## config.mk

```make
export PLATFORM = asap7
export DESIGN_NAME = hazard_forward_ctrl
export DESIGN_NICKNAME = d
export VERILOG_FILES = /design/src/rtl/hazard_forward_ctrl.sv
export SDC_FILE = /design/constraint.sdc
export NUM_CORES = 1
export LEC_CHECK = 0
export BUFFER_PORTS_ARGS = -buffer_cell BUFx2_ASAP7_75t_R
export CORE_ASPECT_RATIO = 1.25
export CORE_MARGIN = 1.5
export CORE_UTILIZATION = 45
export CORNER = BC
export CTS_CLUSTER_SIZE = 16
export DETAILED_ROUTE_END_ITERATION = 10
export HOLD_SLACK_MARGIN = 10.0
export PLACE_DENSITY = 0.66
export SLEW_MARGIN = 10
export SYNTH_ARGS = -nofsm -noshare
export SYNTH_HDL_FRONTEND = slang
export SYNTH_SLANG_ARGS = --single-unit
```

## constraint.sdc

```tcl
# times in ps, capacitances in fF
create_clock -name clk -period 220 [get_ports clk]
set_input_delay 11 -clock clk [delete_from_list [all_inputs] [get_ports clk]]
set_output_delay 11 -clock clk [all_outputs]
set_load 10 [all_outputs]
```

## src/rtl/hazard_forward_ctrl.sv

```systemverilog
// Operand forwarding and load-use interlock controller.
// Tracks destination tags for the EX slot and FWD_STAGES downstream stages.
module hazard_forward_ctrl #(
    parameter int NUM_SRC    = 2,
    parameter int FWD_STAGES = 2,
    parameter int AW         = 5,
    parameter int LOAD_STAGE = 2,
    parameter int CNT_W      = 16,
    localparam int SEL_W     = $clog2(FWD_STAGES + 1)
) (
    input  logic                     clk,
    input  logic                     rst_n,
    input  logic                     hold,
    input  logic                     flush,
    input  logic                     id_valid,
    input  logic [NUM_SRC*AW-1:0]    id_rs,
    input  logic [NUM_SRC-1:0]       id_rs_used,
    input  logic [AW-1:0]            id_rd,
    input  logic                     id_reg_write,
    input  logic                     id_is_load,
    output logic [NUM_SRC*SEL_W-1:0] fwd_sel,
    output logic                     stall,
    output logic [CNT_W-1:0]         stall_cnt
);

    logic                  ex_v_q, ex_v_d;
    logic [NUM_SRC*AW-1:0] ex_rs_q, ex_rs_d;
    logic [NUM_SRC-1:0]    ex_used_q, ex_used_d;
    logic [AW-1:0]         ex_rd_q, ex_rd_d;
    logic                  ex_we_q, ex_we_d;
    logic                  ex_ld_q, ex_ld_d;

    logic [FWD_STAGES:1]         tag_v_q, tag_v_d;
    logic [FWD_STAGES:1][AW-1:0] tag_rd_q, tag_rd_d;
    logic [FWD_STAGES:1]         tag_we_q, tag_we_d;
    logic [FWD_STAGES:1]         tag_ld_q, tag_ld_d;

    logic [CNT_W-1:0]         stall_cnt_q, stall_cnt_d;
    logic                     stall_c;
    logic [NUM_SRC*SEL_W-1:0] fwd_sel_c;

    // x0 is hardwired, so a write to it never produces a forwardable value
    function automatic logic live(input logic v, input logic we, input logic [AW-1:0] rd);
        return v & we & (rd != '0);
    endfunction

    always_comb begin
        stall_c = 1'b0;
        for (int i = 0; i < NUM_SRC; i++) begin
            if (id_valid && !flush && id_rs_used[i]) begin
                if (LOAD_STAGE > 1 && live(ex_v_q, ex_we_q, ex_rd_q) && ex_ld_q &&
                    ex_rd_q == id_rs[i*AW +: AW])
                    stall_c = 1'b1;
                for (int k = 1; k <= FWD_STAGES; k++) begin
                    if (k + 1 < LOAD_STAGE && live(tag_v_q[k], tag_we_q[k], tag_rd_q[k]) &&
                        tag_ld_q[k] && tag_rd_q[k] == id_rs[i*AW +: AW])
                        stall_c = 1'b1;
                end
            end
        end
    end

    // Scan oldest to youngest so the youngest matching stage overwrites the select
    always_comb begin
        fwd_sel_c = '0;
        for (int i = 0; i < NUM_SRC; i++) begin
            for (int k = FWD_STAGES; k >= 1; k--) begin
                if (ex_v_q && ex_used_q[i] && live(tag_v_q[k], tag_we_q[k], tag_rd_q[k]) &&
                    tag_rd_q[k] == ex_rs_q[i*AW +: AW] && (!tag_ld_q[k] || k >= LOAD_STAGE))
                    fwd_sel_c[i*SEL_W +: SEL_W] = SEL_W'(k);
            end
        end
    end

    always_comb begin
        ex_v_d      = ex_v_q;
        ex_rs_d     = ex_rs_q;
        ex_used_d   = ex_used_q;
        ex_rd_d     = ex_rd_q;
        ex_we_d     = ex_we_q;
        ex_ld_d     = ex_ld_q;
        tag_v_d     = tag_v_q;
        tag_rd_d    = tag_rd_q;
        tag_we_d    = tag_we_q;
        tag_ld_d    = tag_ld_q;
        stall_cnt_d = stall_cnt_q;
        if (!hold) begin
            tag_v_d[1]  = ex_v_q;
            tag_rd_d[1] = ex_rd_q;
            tag_we_d[1] = ex_we_q;
            tag_ld_d[1] = ex_ld_q;
            for (int k = 2; k <= FWD_STAGES; k++) begin
                tag_v_d[k]  = tag_v_q[k-1];
                tag_rd_d[k] = tag_rd_q[k-1];
                tag_we_d[k] = tag_we_q[k-1];
                tag_ld_d[k] = tag_ld_q[k-1];
            end
            ex_v_d    = id_valid & ~stall_c & ~flush;
            ex_rs_d   = id_rs;
            ex_used_d = id_rs_used;
            ex_rd_d   = id_rd;
            ex_we_d   = id_reg_write;
            ex_ld_d   = id_is_load;
            if (stall_c && stall_cnt_q != '1)
                stall_cnt_d = stall_cnt_q + 1'b1;
        end
    end

    always_ff @(posedge clk or negedge rst_n) begin
        if (!rst_n) begin
            ex_v_q      <= 1'b0;
            ex_rs_q     <= '0;
            ex_used_q   <= '0;
            ex_rd_q     <= '0;
            ex_we_q     <= 1'b0;
            ex_ld_q     <= 1'b0;
            tag_v_q     <= '0;
            tag_rd_q    <= '0;
            tag_we_q    <= '0;
            tag_ld_q    <= '0;
            stall_cnt_q <= '0;
        end else begin
            ex_v_q      <= ex_v_d;
            ex_rs_q     <= ex_rs_d;
            ex_used_q   <= ex_used_d;
            ex_rd_q     <= ex_rd_d;
            ex_we_q     <= ex_we_d;
            ex_ld_q     <= ex_ld_d;
            tag_v_q     <= tag_v_d;
            tag_rd_q    <= tag_rd_d;
            tag_we_q    <= tag_we_d;
            tag_ld_q    <= tag_ld_d;
            stall_cnt_q <= stall_cnt_d;
        end
    end

    assign fwd_sel   = fwd_sel_c;
    assign stall     = stall_c;
    assign stall_cnt = stall_cnt_q;

endmodule

```

==> run_results.csv, run 1 <==
group,metric,value,unit
power_and_ir_drop,p_leak,33.2,nW
global_route,grt_pass1_wl,1.48,mm
timing,slew_viol_final,0,
place,dpl_cell_area,50.2,um2
die,placementRows,39,
timing,finalSetupViolations,5,
global_route,globalRoutem3Util,0.158,
place,dp_hpwl,649,um
timing,whs,11.9,ps
final_layout,layout_commonest_cell,"BUFx2",
routing,drtIter0Drc,62,
die,core,91.0,um2
timing,rsz0062_at_grt,"true",
synthesis,synthesis.instances,276,
power_and_ir_drop,powerDensity,14100,mW/mm2
clock_tree,clk_latency,44,ps
final_layout,stdcell_count,535,
routing,ant_nets,0,
setup_path,worst-setup-path-type,"reg -> out",
routing,totalWireLength,953,um
die,dieArea,161,um2
timing,worst_pin_slew,183,ps
synthesis,ys_ff_latch,51,
clock_tree,htreeDepth,2,
global_route,m2_usage,0.137,
power_and_ir_drop,ir_drop,0.00395,V
clock_tree,cts.path.max_buffers,2,
global_route,gr-total-overflow,0,
synthesis,yosysTopAreaCell,"DFFASRHQNx1",
setup_path,worstPathArrival,222,ps
final_layout,drive_gt1_frac,0.479,
synthesis,synth.avg_cell_area,0.153,um2
global_route,gr-usage-all-layers,0.0710,
run,max_cap_viol_count,0,
clock_tree,cts_buffers,5,
timing,relSlewSlack,0.428,
final_layout,n_fill_cell,524,
timing,hold_viol_final,0,
clock_tree,cts_tree,"built",
place,dp_slack,3.61,ps
clock_tree,cts_root_buffer,"BUFx2",
place,port_buffers,44,
synthesis,ys.warnings.count,1,
timing,min_period_over_period,1.06,
final_layout,diodes,0,
worst_hold_path,holdCritPathClass,"in -> async",
synthesis,yosys-top-cells-area,"DFFASRHQNx1, XOR2x2, XNOR2x2, NAND2x1, AND2x2",
die,pin_count,45,
setup_path,cp-start-kind,"register",
routing,drt-pass1-iter-count,3,
routing,drc_errors,0,
global_route,grt_pass1_vias,3096,
final_layout,syn2layout_area_growth,36.0,%
synthesis,netlist_area,42.2,um2
place,dpl.cell_count,450,
outcome,violations,"setup timing",
clock_tree,clkSinkCount,51,
outcome,run_status,"complete, but fails checks",
final_layout,final-seq-area,19.3,um2
final_layout,fin_nets,480,
final_layout,mostFrequentLayoutCells,"BUFx2, DFFASRHQNx1, TIEHIx1",
setup_path,worstRegToRegCells,5,
setup_path,r2r_setup_slack,7,ps
routing,avgRoutedWirePerCell,1.78,um
synthesis,synth_top_area_frac,0.458,
setup_path,critPathRequiredTime,209,ps
timing,layout_min_cycle_time,233,ps
routing,via_per_inst,6.03,
setup_path,endpoint_kind,"output pin",
global_route,use_m4,0.0245,
power_and_ir_drop,p_total,0.809,mW
place,place.gp.congestion,0.553,
final_layout,final_util,0.632,
final_layout,design_area,57.5,um2
setup_path,worstPathMaxFanout,4,
timing,skew,5.12,ps
final_layout,multi_input_area,20.7,um2
timing,max_freq,4.29,GHz
clock_tree,clkTransAtPathRegs,36,ps
global_route,top_usage_layer,"M3",
routing,num_vias,3228,
die,die_y,13.8,um
synthesis,yosysSeqAreaShare,0.458,
timing,tns,-37.3,ps
timing,fin_ws,-12.9,ps
synthesis,ys_types,29,
setup_path,timing.rr.end,"stall_cnt[3]$_DFFE_PN0P_",
global_route,grt_max_degree,51,
setup_path,rr_startpoint,"ex_rd_q[2]$_DFFE_PN0N_",
die,start_util,0.464,
die,die_w,11.7,um
[critical path, stage by stage, from the launching register on]
cell         delay, ps
DFFASRHQNx1         47
BUFx3               20
XOR2x2              20
OR4x1               27
OR4x1               30
AND4x1              16
BUFx6f              17
[metal layers]
| metal | share of wire | wire length, um |
|---|---|---|
| M7 | 0 | 0 |
| M2 | 0.33 | 312 |
| M3 | 0.55 | 526 |
| M5 | 0.042 | 40 |
| M4 | 0.078 | 74 |
| M6 | 0 | 0 |
[synthesized netlist by cell type (all sizes together)]
library cell / count
NAND2: 21
OR4: 9
AO33: 1
AO22: 1
AO21: 10
OR2: 3
XNOR2: 22
OR3: 3
OR5: 1
AND3: 9
AND2: 18
OA211: 1
NOR2: 7
OAI21: 11
INV: 35
AND4: 13
AO32: 1
OA21: 10
AND5: 9
XOR2: 20
AOI21: 9
TIEHI: 1
BUF: 10
DFFASRHQN: 51
[how the worst max path moves through the flow]
stage | startpoint | endpoint | slack [ps] | cells past startpoint
after floorplan | ex_rd_q[2]$_DFFE_PN0N_ | stall_cnt[4]$_DFFE_PN0P_ | 22 | 6
after global placement | ex_rd_q[1]$_DFFE_PN0N_ | stall_cnt[5]$_DFFE_PN0P_ | 6 | 5
after detailed placement | ex_rd_q[3]$_DFFE_PN0N_ | stall_cnt[5]$_DFFE_PN0P_ | 4 | 5
after CTS | tag_rd_q[4]$_DFFE_PN0N_ | fwd_sel[1] | -12 | 6
after global routing | tag_rd_q[4]$_DFFE_PN0N_ | fwd_sel[1] | -19 | 6
final | tag_rd_q[2]$_DFFE_PN0N_ | fwd_sel[1] | -13 | 6
[what timing repair did]
item | 4_1_cts | 5_1_grt
gates cloned | 0 | 1
setup buffers | 10 | 0
gates resized for setup | 15 | 0
pin swaps | 12 | 5
endpoints found under the setup margin | 8 | 10
hold buffers | 64 | 2
endpoints found under the hold margin | 73 | 2
[cell type report]
| class | instances | share of cell area |
|---|---|---|
| inverters | 35 | 0.0266 |
| repair buffers | 132 | 0.180 |
| tie cells | 51 | 0.0388 |
| multi-input cells | 180 | 0.360 |
| well taps | 78 | 0.0396 |
| flip-flops and latches | 51 | 0.336 |
| clock buffers | 8 | 0.0185 |
[registers in the layout, summed over array words and instances, names as in the netlist]
register	cells
ex_v_q	1
ex_ld_q	1
tag_we_q	2
ex_we_q	1
ex_rs_q	10
ex_used_q	2
stall_cnt	16
tag_v_q	2
tag_ld_q	1
ex_rd_q	5
tag_rd_q	10
[kinds of logic after synthesis]
logic type | after synthesis | synth area share
AOI/OAI and AO/OA | 44 | 0.112
xor gates and xnor gates | 42 | 0.161
buffers and inverters | 45 | 0.0556
DFF | 51 | 0.458
other | 1 | 0.00104
and+or+nand+nor | 93 | 0.212
[power breakdown]
part | total (mW) | leakage [nW] | internal, mW | switching [mW]
Combinational | 0.229 | 26.1 | 0.133 | 0.0968
Clock | 0.238 | 0.902 | 0.124 | 0.114
Sequential | 0.341 | 6.12 | 0.312 | 0.0293
No activity file was read; power rests on OpenSTA's default activity.
==> run 2: changes to the inputs <==
- SKIP_LAST_GASP: unset -> 1
==> run 2 against run 1 <==
Net effect:
- largest power group unchanged
- non-clock buffer count did not move
- via count did not move
- count of clock-buffer cells in the layout did not move
- the run still ends with setup timing unresolved
==> run_results.csv, run 2 (synthesis gave the netlist of run 1 again) <==
group,metric,value,unit
global_route,grt_pass1_wl,1.48,mm
setup_path,worstPathMaxFanout,4,
routing,avgRoutedWirePerCell,1.78,um
final_layout,multi_input_area,20.7,um2
place,dp_hpwl,649,um
final_layout,final_util,0.632,
setup_path,startpoint,"tag_rd_q[2]$_DFFE_PN0N_",
clock_tree,cts_root_buffer,"BUFx2",
routing,num_vias,3228,
worst_hold_path,holdCritPathClass,"in -> async",
timing,layout_min_cycle_time,233,ps
clock_tree,htreeDepth,2,
timing,fin_ws,-12.9,ps
clock_tree,clk_latency,44,ps
global_route,grt_max_degree,51,
timing,worst_pin_slew,183,ps
setup_path,rr_startpoint,"ex_rd_q[2]$_DFFE_PN0N_",
global_route,gr-total-overflow,0,
final_layout,mostFrequentLayoutCells,"BUFx2, DFFASRHQNx1, TIEHIx1",
place,dpl.cell_count,450,
die,placementRows,39,
power_and_ir_drop,p_leak,33.2,nW
setup_path,cp-start-kind,"register",
setup_path,r2r_setup_slack,7,ps
clock_tree,cts_tree,"built",
outcome,run_status,"complete, but fails checks",
setup_path,endpoint_kind,"output pin",
place,port_buffers,44,
timing,max_freq,4.29,GHz
routing,drc_errors,0,
final_layout,n_fill_cell,524,
setup_path,worstPathArrival,222,ps
final_layout,syn2layout_area_growth,36.0,%
outcome,violations,"setup timing",
final_layout,stdcell_count,535,
timing,min_period_over_period,1.06,
power_and_ir_drop,ir_drop,0.00395,V
routing,ant_nets,0,
final_layout,design_area,57.5,um2
final_layout,drive_gt1_frac,0.479,
clock_tree,clkTransAtPathRegs,36,ps
setup_path,timing.rr.end,"stall_cnt[3]$_DFFE_PN0P_",
final_layout,largest_reg_flops,16,
power_and_ir_drop,p_total,0.809,mW
power_and_ir_drop,powerDensity,14100,mW/mm2
global_route,gr-usage-all-layers,0.0710,
global_route,grt_pass1_vias,3096,
die,core,91.0,um2
timing,hold_viol_final,0,
final_layout,fin_nets,480,
die,pin_count,45,
clock_tree,clkSinkCount,51,
place,place.gp.congestion,0.553,
setup_path,critPathCapture,"fwd_sel[1]",
routing,drt-pass1-iter-count,3,
die,start_util,0.464,
final_layout,diodes,0,
die,dieArea,161,um2
clock_tree,cts_buffers,5,
setup_path,worstRegToRegCells,5,
timing,slew_viol_final,0,
final_layout,final-seq-area,19.3,um2
setup_path,worst-setup-path-type,"reg -> out",
routing,via_per_inst,6.03,
timing,relSlewSlack,0.428,
place,dpl_cell_area,50.2,um2
timing,finalSetupViolations,5,
timing,rsz0062_at_grt,"true",
routing,drtIter0Drc,62,
run,max_cap_viol_count,0,
die,die_w,11.7,um
final_layout,layout_commonest_cell,"BUFx2",
routing,totalWireLength,953,um
setup_path,critPathRequiredTime,209,ps
timing,skew,5.12,ps
die,die_y,13.8,um
clock_tree,cts.path.max_buffers,2,
==> run 2: metal layers <==
layer  up-vias  GRT usage  wire length [um]
M5           0     0.0236                40
M7           -          0                 0
M2        1807      0.137               312
M1        1222          -                 -
M4          35     0.0245                74
M6           0          0                 0
M3         164      0.158               526
==> run 2: worst min-delay path by stage <==
stage / startpoint / endpoint / slack [ps]
2_1_floorplan: rst_n / ex_ld_q$_DFFE_PN0N_ / -6
3_3_place_gp: id_rd[0] / ex_rd_q[0]$_DFFE_PN0N_ / 25
3_5_place_dp: id_rd[0] / ex_rd_q[0]$_DFFE_PN0N_ / 25
4_1_cts: flush / ex_v_q$_DFFE_PN0N_ / 11
5_1_grt: id_rd[0] / ex_rd_q[0]$_DFFE_PN0N_ / 10
6_report: rst_n / ex_rs_q[2]$_DFFE_PN0N_ / 12
==> run 2: metrics by stage <==
step	worst slack, ps	setup TNS (ps)	hold slack, ps
2_1_floorplan	21.7	0	-5.90
3_3_place_gp	6.30	0	25.1
3_5_place_dp	3.61	0	25.2
4_1_cts	-12.4	-37.1	10.7
5_1_grt	-19.2	-72.3	10.3
6_report	-12.9	-37.3	11.9
==> run 2: area by class of cell <==
class                   count  area share
multi-input cells         180       0.360
flip-flops and latches     51       0.336
well taps                  78      0.0396
inverters                  35      0.0266
repair buffers            132       0.180
clock buffers               8      0.0185
tie cells                  51      0.0388
==> run 2: where the power goes <==
| group | switching (mW) | internal, mW |
|---|---|---|
| Combinational | 0.0968 | 0.133 |
| Clock | 0.114 | 0.124 |
| Sequential | 0.0293 | 0.312 |
==> run 2: critical path: stages, from the launching register on <==
cell	delay, ps
DFFASRHQNx1	47
BUFx3	20
XOR2x2	20
OR4x1	27
OR4x1	30
AND4x1	16
BUFx6f	17
==> run 2: timing repair <==
item	4_1_cts	5_1_grt
resized for setup	15	0
setup buffers	10	0
gates cloned	0	1
pin swaps	12	5
endpoints found under the setup margin	8	10
hold endpoints to repair	73	2
hold buffers	64	2
==> run 3: changes to the inputs <==
- CORE_MARGIN: 1.5 -> 1
- SETUP_SLACK_MARGIN: unset -> 40.0
- clock period: 220 -> 215 ps (I/O delays scaled with it)
==> run 3 against run 2 <==
Net effect:
- the flow still finishes with violations (setup timing)
- count of clock-buffer cells in the layout did not move
- register-to-register slack worse by 2 ps
- sequential share of layout area down 0.51 points
- clock skew is 0.66 ps lower
- hold slack worse by 2.6 ps
- setup slack got worse by 4.8 ps
- global-route usage grew 1.3 points
- cell count increased by 1.5%
- power decreased by 3.9%
- combinational power grew 5%
- die area shrank 15%
==> run_results.csv, run 3 (synthesis gave the netlist of run 1 again) <==
group,metric,value,unit
setup_path,cp-start-kind,"register",
timing,finalSetupViolations,5,
routing,drc_errors,0,
final_layout,layout_commonest_cell,"BUFx2",
clock_tree,cts.path.max_buffers,2,
final_layout,largest_reg_flops,16,
routing,totalWireLength,899,um
timing,min_period_over_period,1.08,
outcome,violations,"setup timing",
final_layout,syn2layout_area_growth,38.1,%
setup_path,critPathCapture,"fwd_sel[1]",
place,port_buffers,44,
worst_hold_path,holdCritPathClass,"in -> async",
power_and_ir_drop,p_leak,34.1,nW
timing,worst_pin_slew,187,ps
setup_path,worstPathArrival,222,ps
final_layout,design_area,58.3,um2
setup_path,crit_path_frequent_cell,"OR4x1",
global_route,grt_max_degree,52,
setup_path,crit_chain,"BUFx3 > XOR2x2 > OR4x1 > OR4x1 > AND4x2 > BUFx6f",
power_and_ir_drop,powerDensity,13300,mW/mm2
timing,rsz0062_at_grt,"true",
setup_path,worst-setup-path-type,"reg -> out",
clock_tree,clk_latency,43,ps
routing,ant_nets,0,
place,dp_slack,0.164,ps
final_layout,fin_nets,488,
final_layout,mostFrequentLayoutCells,"BUFx2, DFFASRHQNx1, TIEHIx1",
timing,fin_ws,-17.7,ps
run,max_cap_viol_count,0,
timing,relSlewSlack,0.414,
clock_tree,cts_root_buffer,"BUFx2",
global_route,grt_pass1_wl,1.45,mm
die,die_w,10.7,um
setup_path,cp.depth,6,
clock_tree,cts_buffers,5,
setup_path,worst_path_largest_cell_delay,51,ps
clock_tree,clkSinkCount,51,
setup_path,rr_startpoint,"ex_rd_q[3]$_DFFE_PN0N_",
routing,drt-pass1-iter-count,3,
die,die_y,12.8,um
setup_path,worstPathMaxFanout,3,
final_layout,stdcell_count,543,
routing,num_vias,3158,
clock_tree,clkTransAtPathRegs,33,ps
routing,wl_m3,514,um
setup_path,slowest_stage,"DFFASRHQNx1",
routing,drtIter0Drc,53,
timing,skew,4.46,ps
global_route,gr-usage-all-layers,0.0840,
timing,slew_viol_final,0,
setup_path,endpoint_kind,"output pin",
final_layout,drive_gt1_frac,0.503,
routing,m4RoutedLength,58,um
final_layout,diodes,0,
setup_path,crit_buf_inv,2,
timing,hold_viol_final,0,
timing,max_freq,4.30,GHz
place,dp_hpwl,629,um
setup_path,crit_family,"simple AND/OR/NAND/NOR gates",
die,placementRows,39,
place,dpl.cell_count,456,
die,start_util,0.467,
timing,layout_min_cycle_time,233,ps
die,dieArea,137,um2
global_route,grt_pass1_vias,3121,
final_layout,final_util,0.645,
power_and_ir_drop,p_total,0.777,mW
global_route,gr-total-overflow,0,
place,place.gp.congestion,0.552,
setup_path,startpoint,"tag_rd_q[1]$_DFFE_PN0N_",
die,core,90.4,um2
place,dpl_cell_area,50.8,um2
timing,tns,-54.3,ps
routing,via_per_inst,5.82,
routing,avgRoutedWirePerCell,1.66,um
routing,wl_m2,295,um
clock_tree,cts_tree,"built",
power_and_ir_drop,ir_drop,0.00420,V
setup_path,timing.rr.end,"stall_cnt[7]$_DFFE_PN0P_",
setup_path,r2r_setup_slack,4,ps
setup_path,worstRegToRegCells,5,
clock_tree,htreeDepth,2,
outcome,run_status,"complete, but fails checks",
die,pin_count,45,
timing,whs,9.36,ps
setup_path,critPathRequiredTime,204,ps
==> run 3: where the power goes <==
group	switching [mW]	internal [mW]
registers	0.0296	0.319
logic	0.100	0.141
clock network	0.112	0.0752
total	0.242	0.535
==> run 3: worst register-to-register path, stage by stage, from the launching register on <==
cell,delay [ps]
DFFASRHQNx1,55
XOR2x2,30
AND4x1,26
AO33x2,35
AND4x2,33
XNOR2x2,22
==> run 3: timing repair <==
| item | CTS | global route |
|---|---|---|
| cloned | 2 | 0 |
| pin swaps | 18 | 12 |
| hold buffers | 63 | 1 |
| hold endpoints to repair | 79 | 7 |
| setup buffers | 13 | 0 |
| endpoints found under the setup margin | 22 | 22 |
| gates resized for setup | 19 | 0 |
==> run 3: final cells by class <==
class / instances / area [um2]
multi-input combinational: 181 / 21.0
inverter: 35 / 1.56
fill: 522 / 32.1
tie: 51 / 2.23
clock buffer: 8 / 0.744
tap: 78 / 2.27
timing repair buffer: 139 / 11.2
sequential: 51 / 19.3
==> run 3: worst min path at each step <==
| stage | startpoint | end | slack (ps) | depth (start not counted) |
|---|---|---|---|---|
| floorplan | rst_n | ex_ld_q$_DFFE_PN0N_ | -6 | 0 |
| global placement | id_reg_write | ex_we_q$_DFFE_PN0N_ | 25 | 2 |
| detailed placement | id_reg_write | ex_we_q$_DFFE_PN0N_ | 25 | 2 |
| CTS | rst_n | ex_rd_q[2]$_DFFE_PN0N_ | 11 | 2 |
| global route | id_is_load | ex_ld_q$_DFFE_PN0N_ | 10 | 5 |
| finish | rst_n | ex_rd_q[2]$_DFFE_PN0N_ | 9 | 3 |
==> run 3: metal layers <==
layer	global-route usage	vias up	share of wire
M1	-	1242	-
M2	0.163	1745	0.33
M3	0.195	139	0.57
M4	0.0214	32	0.065
M5	0.0255	0	0.033
M6	0	0	0
M7	0	-	0
